==> config.mk <==
export PLATFORM = asap7
export DESIGN_NAME = bip_report_sequencer_flat
export DESIGN_NICKNAME = d
export VERILOG_FILES = /design/src/rtl/bip_report_sequencer_if.sv /design/src/rtl/bip_report_sequencer.sv /design/src/flat_wrapper.sv
export SDC_FILE = /design/constraint.sdc
export NUM_CORES = 1
export LEC_CHECK = 0
export ABC_CLOCK_PERIOD_IN_PS = 220
export BUFFER_PORTS_ARGS = -buffer_cell BUFx2_ASAP7_75t_R
export CORE_MARGIN = 2.5
export CORE_UTILIZATION = 54
export CORNER = BC
export DETAILED_ROUTE_END_ITERATION = 10
export PLACE_DENSITY = 0.8
export SYNTH_ARGS = -nofsm -noshare
export SYNTH_HDL_FRONTEND = slang
export SYNTH_SLANG_ARGS = --single-unit
==> constraint.sdc <==
# times in ps, capacitances in fF
create_clock -name i_clock -period 220 [get_ports i_clock]
set_clock_uncertainty 15 [all_clocks]
set_input_delay 44 -clock i_clock [delete_from_list [all_inputs] [get_ports i_clock]]
set_output_delay 44 -clock i_clock [all_outputs]
set_load 2 [all_outputs]
==> src/rtl/bip_report_sequencer_if.sv <==
// -----------------------------------------------------------------------------
// bip_report_sequencer_if
//   Bundles the BIP status inputs and the UART transmit handshake seen by
//   bip_report_sequencer. Signal names are written from the sequencer's point
//   of view (i_* flow into it, o_* flow out of it).
//
//   Signals:
//     i_program_done     BIP halted flag (level)
//     i_program_counter  BIP program counter, NB_ADDR bits
//     i_accumulator      BIP accumulator, NB_INSTRUCTION bits
//     i_tx_done          one-cycle pulse from the UART when a byte has finished
//     o_tx_start         one-cycle pulse requesting transmission of o_tx_data
//     o_tx_data          byte to transmit, NB_DATA bits
//     o_busy             high while a report frame is in progress
//     o_frame_done       one-cycle pulse after the last byte has finished
//
//   Modports:
//     master  the BIP/UART side (drives i_*, observes o_*)
//     slave   the sequencer itself
// -----------------------------------------------------------------------------
interface bip_report_sequencer_if #(
  parameter int NB_INSTRUCTION = 16,
  parameter int NB_ADDR        = 11,
  parameter int NB_DATA        = 8
);

  logic                      i_program_done;
  logic [NB_ADDR-1:0]        i_program_counter;
  logic [NB_INSTRUCTION-1:0] i_accumulator;
  logic                      i_tx_done;
  logic                      o_tx_start;
  logic [NB_DATA-1:0]        o_tx_data;
  logic                      o_busy;
  logic                      o_frame_done;

  modport master (
    output i_program_done, i_program_counter, i_accumulator, i_tx_done,
    input  o_tx_start, o_tx_data, o_busy, o_frame_done
  );

  modport slave (
    input  i_program_done, i_program_counter, i_accumulator, i_tx_done,
    output o_tx_start, o_tx_data, o_busy, o_frame_done
  );

endinterface

==> src/rtl/bip_report_sequencer.sv <==
// -----------------------------------------------------------------------------
// bip_report_sequencer
//   Sits between the BIP processor and the shared UART transmitter. On the
//   rising edge of the processor's program-done flag it snapshots the program
//   counter and accumulator and sends a fixed report frame, one byte per UART
//   transmission, paced by the transmitter's done pulse:
//     HEADER, PC[7:0], PC[15:8], ACC[7:0], ACC[15:8] [, checksum]
//   PC and ACC are zero-extended to 16 bits.
//
//   Configuration macro:
//     BIP_REPORT_CHECKSUM_EN  when defined, a sixth byte carrying the XOR of
//                             bytes 0..4 closes the frame; when undefined the
//                             frame is five bytes and no checksum register
//                             exists.
//
//   Ports:
//     i_clock  single system clock, rising edge
//     i_reset  synchronous, active-high reset
//     bus      bip_report_sequencer_if.slave (BIP status + UART handshake)
// -----------------------------------------------------------------------------
module bip_report_sequencer #(
  parameter int                 NB_INSTRUCTION = 16,
  parameter int                 NB_ADDR        = 11,
  parameter int                 NB_DATA        = 8,
  parameter logic [NB_DATA-1:0] HEADER         = 8'hA5
) (
  input  logic                    i_clock,
  input  logic                    i_reset,
  bip_report_sequencer_if.slave   bus
);

  localparam logic [1:0] ST_IDLE = 2'd0;
  localparam logic [1:0] ST_LOAD = 2'd1;
  localparam logic [1:0] ST_WAIT = 2'd2;
  localparam logic [1:0] ST_DONE = 2'd3;

`ifdef BIP_REPORT_CHECKSUM_EN
  localparam logic [2:0] LAST_IDX = 3'd5;
`else
  localparam logic [2:0] LAST_IDX = 3'd4;
`endif

  logic [1:0]                state;
  logic                      done_q;
  logic [2:0]                byte_idx;
  logic [15:0]               pc_q;
  logic [15:0]               acc_q;
`ifdef BIP_REPORT_CHECKSUM_EN
  logic [NB_DATA-1:0]        checksum_q;
`endif

  logic [NB_ADDR-1:0]        pc_in;
  logic [NB_INSTRUCTION-1:0] acc_in;
  logic                      trigger;
  logic [NB_DATA-1:0]        frame_byte;

  assign pc_in   = bus.i_program_counter;
  assign acc_in  = bus.i_accumulator;

  // A flag already high in the first cycle after reset counts as an edge,
  // because done_q is cleared by reset.
  assign trigger = bus.i_program_done & ~done_q;

  // Byte selected by the current index, taken from the snapshot registers.
  always_comb begin
    // NOTE: default assignment first so every path drives frame_byte; without
    // it a missing case arm would infer a latch.
    frame_byte = '0;
    case (byte_idx)
      3'd0:    frame_byte = HEADER;
      3'd1:    frame_byte = pc_q[7:0];
      3'd2:    frame_byte = pc_q[15:8];
      3'd3:    frame_byte = acc_q[7:0];
      3'd4:    frame_byte = acc_q[15:8];
`ifdef BIP_REPORT_CHECKSUM_EN
      3'd5:    frame_byte = checksum_q;
`endif
      default: frame_byte = '0;
    endcase
  end

  // NOTE: reset is synchronous (sampled only on the clock edge) and all state
  // uses non-blocking assignments so every register updates from pre-edge
  // values, independent of statement order.
  always_ff @(posedge i_clock) begin
    if (i_reset) begin
      state      <= ST_IDLE;
      done_q     <= 1'b0;
      byte_idx   <= 3'd0;
      pc_q       <= '0;
      acc_q      <= '0;
`ifdef BIP_REPORT_CHECKSUM_EN
      checksum_q <= '0;
`endif
    end else begin
      done_q <= bus.i_program_done;
      case (state)
        ST_IDLE: begin
          // Edges outside IDLE are simply dropped; nothing is queued.
          if (trigger) begin
            state      <= ST_LOAD;
            byte_idx   <= 3'd0;
            pc_q       <= 16'(pc_in);
            acc_q      <= 16'(acc_in);
`ifdef BIP_REPORT_CHECKSUM_EN
            checksum_q <= '0;
`endif
          end
        end
        ST_LOAD: begin
          state <= ST_WAIT;
`ifdef BIP_REPORT_CHECKSUM_EN
          // Fold each payload byte in as it is loaded; the checksum byte
          // itself is not folded.
          if (byte_idx != LAST_IDX) begin
            checksum_q <= checksum_q ^ frame_byte;
          end
`endif
        end
        ST_WAIT: begin
          if (bus.i_tx_done) begin
            if (byte_idx == LAST_IDX) begin
              state <= ST_DONE;
            end else begin
              byte_idx <= byte_idx + 3'd1;
              state    <= ST_LOAD;
            end
          end
        end
        ST_DONE: state <= ST_IDLE;
        default: state <= ST_IDLE;
      endcase
    end
  end

  // Outputs decode straight from state, so a reset clears them one cycle
  // later. o_tx_data holds the selected byte through LOAD and WAIT, i.e. from
  // the start pulse until the matching done pulse.
  assign bus.o_tx_start   = (state == ST_LOAD);
  assign bus.o_busy       = (state == ST_LOAD) || (state == ST_WAIT);
  assign bus.o_frame_done = (state == ST_DONE);
  assign bus.o_tx_data    = bus.o_busy ? frame_byte : '0;

endmodule

==> src/flat_wrapper.sv <==
// flat-port wrapper written by rule: the top's interface ports become plain ports
module bip_report_sequencer_flat 
#(
  parameter int                 NB_INSTRUCTION = 16,
  parameter int                 NB_ADDR        = 11,
  parameter int                 NB_DATA        = 8,
  parameter logic [NB_DATA-1:0] HEADER         = 8'hA5
)
  (i_clock, i_reset, bus_i_program_done, bus_i_program_counter, bus_i_accumulator, bus_i_tx_done, bus_o_tx_start, bus_o_tx_data, bus_o_busy, bus_o_frame_done);
  bip_report_sequencer_if #(.NB_INSTRUCTION(NB_INSTRUCTION), .NB_ADDR(NB_ADDR), .NB_DATA(NB_DATA)) bus_i ();
  input  logic i_clock;
  input  logic i_reset;
  input wire logic [$bits(bus_i.i_program_done)-1:0] bus_i_program_done;
  input wire logic [$bits(bus_i.i_program_counter)-1:0] bus_i_program_counter;
  input wire logic [$bits(bus_i.i_accumulator)-1:0] bus_i_accumulator;
  input wire logic [$bits(bus_i.i_tx_done)-1:0] bus_i_tx_done;
  output wire logic [$bits(bus_i.o_tx_start)-1:0] bus_o_tx_start;
  output wire logic [$bits(bus_i.o_tx_data)-1:0] bus_o_tx_data;
  output wire logic [$bits(bus_i.o_busy)-1:0] bus_o_busy;
  output wire logic [$bits(bus_i.o_frame_done)-1:0] bus_o_frame_done;
  assign bus_i.i_program_done = bus_i_program_done;
  assign bus_i.i_program_counter = bus_i_program_counter;
  assign bus_i.i_accumulator = bus_i_accumulator;
  assign bus_i.i_tx_done = bus_i_tx_done;
  assign bus_o_tx_start = bus_i.o_tx_start;
  assign bus_o_tx_data = bus_i.o_tx_data;
  assign bus_o_busy = bus_i.o_busy;
  assign bus_o_frame_done = bus_i.o_frame_done;
  bip_report_sequencer #(.NB_INSTRUCTION(NB_INSTRUCTION), .NB_ADDR(NB_ADDR), .NB_DATA(NB_DATA), .HEADER(HEADER)) u_core (.i_clock(i_clock), .i_reset(i_reset), .bus(bus_i));
endmodule
==> metrics.yaml <==
status: "complete, but fails checks"
violations: "negative setup slack"
dr.pass1.iters: 3
grt_first_pass_wirelength_um: 845
ys_seq_area_frac: 0.3933
cts_tree: "done"
h-tree-depth: 2
end_kind: "output pin"
relSlewSlack: 0.6262
max_stage_delay_ps: 55
arrival_ps: 180
die-area_sq_um: 137.6
wirelength_um: 532
cpMaxStageDelayCell: "DFFHQNx2"
cp_max_fo: 4
syn_to_final_growth_pct: 22.89
fin_cells: 280
grtUsageTotal: 0.04870
die_w_um: 11.73
clkPwrFrac: 0.288
dr.first_iter.drc_count: 42
grt_max_degree: 55
ys_types: 25
p_seq_frac: 0.483
clk_path_buf_depth: 2
sw_frac_of_total: 0.2758
synth_cells: 182
criticalPathCategory: "register to output pin"
port_buffers: 41
fin_ws_ps: -19.29
rsz0062_at_grt: "yes"
diodes: 0
die_h_um: 11.73
finalMaxSlewViolations: 0
clock.fmax_ghz: 4.179
pwr-share-comb: 0.228
timing.final.crit_period_ps: 239.3
cp_top_family: "flip-flops"
cts_sinks: 33
dpl_cell_area_sq_um: 27.79
synth_area_sq_um: 24.47
powerDensity_mw_per_mm2: 18590
final_core_util: 0.6985
start_util: 0.5684
insertion_delay_ps: 37
dpl.hpwl_um: 403.4
start_kind: "register"
gp_congestion: 0.4924
viasPerCell: 6.357
grt_pass1_vias: 1748
dpl.cell_count: 264
maxCapViolations: 0
finalHoldViolations: 0
ant_nets: 0
synth_seq_cells: 33
critPathRequiredTime_ps: 161
worstPathCellList: "BUFx3 > OR4x1 > OAI21x1 > OA21x2 > BUFx2"
drive_above_1_share: 0.5517
synth_nets: 213
yosys_warnings: 1
design_area_sq_um: 30.06
worst_hold_path_type: "input pin to register"
routedWlPerCell_um: 1.900
core.rowCount: 24
final.setup.tns_ps: -121.1
setup_viol: 8
route.vias.total: 1780
nets: 262
grt-ovfl-total: 0
whs_ps: 3.125
core_area_sq_um: 43.04
finalCritPeriodShare: 1.088
power.switching_w: 0.0001542
numCtsBuffers: 5
peakVddDrop_v: 0.003387
cts.reportedPaths.clkPinSlew_ps: 23
crit_buf_inv: 2
cts_root_buf: "BUFx2"
power.leakage_nw: 20.49
worstMarginPinSlew_ps: 119.6
p_int_w: 0.0004048
avgSynthCellArea_sq_um: 0.1344
ios: 42
drcViolationCount: 0
[cell type report]
type                            instances  area (sq um)
Sequential cell                        33         9.681
Timing Repair Buffer                   55         4.695
Inverter                               12        0.6561
Clock buffer                            8        0.8311
Tap cell                               48         1.400
Fill cell                             217         12.98
Multi-Input combinational cell        124         12.80
[registers in the layout (all words and copies together), names as in the netlist]
| name | cells |
|---|---|
| u_core.pc_q | 11 |
| u_core.byte_idx | 3 |
| u_core.state | 2 |
| u_core.acc_q | 16 |
| u_core.done_q | 1 |
[path summary, 6_finish.rpt]
| check | end | cells after the start | slack, ps | startpoint |
|---|---|---|---|---|
| min reg2reg | u_core.byte_idx[2] | 1 | 42 | u_core.byte_idx[2] |
| min | u_core.byte_idx[0] | 2 | 3 | i_reset |
| max reg2reg | u_core.acc_q[11] | 5 | 12 | u_core.state[1] |
| max | bus_o_tx_data[1] | 5 | -19 | u_core.byte_idx[0] |
[layout by cell type, fill, tap and decap left out, drive strengths merged, types with 2 or more instances in the layout]
cell / count
AND3: 2
NAND2: 40
OR2: 5
AO21: 8
INV: 12
OR3: 4
OA211: 33
BUF: 63
OA21: 8
AND2: 2
AOI21: 7
DFFHQN: 33
NOR2: 8
[power groups by stage]
stage | sequential, W | clock (W) | combinational, W
floorplan | 0.000276 | 0 | 0.000104
global placement | 0.000278 | 0 | 0.000115
detailed placement | 0.000278 | 0 | 0.000116
CTS | 0.000270 | 0.000162 | 0.000124
global route | 0.000272 | 0.000171 | 0.000132
finish | 0.000270 | 0.000161 | 0.000128
[kinds of logic (layout without fill, tap and decap cells)]
kind of cell | after synthesis | after routing | synth area share
buffers and inverters | 26 | 75 | 0.09952
DFF | 33 | 33 | 0.3933
AOI/OAI and AO/OA | 58 | 58 | 0.2658
xor gates and xnor gates | 2 | 2 | 0.01311
and+or+nand+nor | 63 | 64 | 0.2282
[repair_timing]
item / in CTS / in global routing
hold endpoints to repair: 0 / 0
gates cloned: 1 / 0
setup endpoints to repair: 9 / 9
pin swaps: 6 / 0
gates resized for setup: 18 / 3
hold buffers: 0 / 0
setup buffers: 5 / 2
[metal layers]
layer	track usage	part of all wire	wire, um	up-vias
M1	-	-	-	724
M2	0.08670	0.33	177	924
M3	0.09787	0.49	260	99
M4	0.02837	0.10	53	33
M5	0.02510	0.077	41	0
M6	0	0	0	0
M7	0	0	0	-
[through the flow]
stage | setup slack [ps] | total power, W
after CTS | -19.39 | 0.0005566
after global routing | -26.53 | 0.0005745
final | -19.29 | 0.0005590
after detailed placement | 15.53 | 0.0003949
after floorplan | 25.33 | 0.0003799
after global placement | 18.28 | 0.0003930
[synthesized netlist by cell type]
cell      number  share of area
OA211x2       33           0.16
INVx1          8          0.014
BUFx2          5          0.015
OR2x2          5          0.018
AOI221x1       1         0.0083
INVx4          2         0.0072
BUFx6f         5          0.030
OR3x1          4          0.014
AND2x2         2         0.0072
OR4x1          1         0.0042
OAI21x1        1         0.0048
AND3x1         2         0.0072
AOI21x1        7          0.033
XOR2x2         1         0.0066
OA21x2         8          0.033
XNOR2x2        1         0.0066
BUFx3          2         0.0072
AND5x1         1         0.0048
INVx2          2         0.0048
BUFx12f        2          0.021
NAND2x1       39           0.14
AND4x2         1         0.0048
AO21x1         8          0.029
DFFHQNx1      33           0.39
NOR2x1         8          0.029
Note: power is estimated with default switching activity, not from simulation.
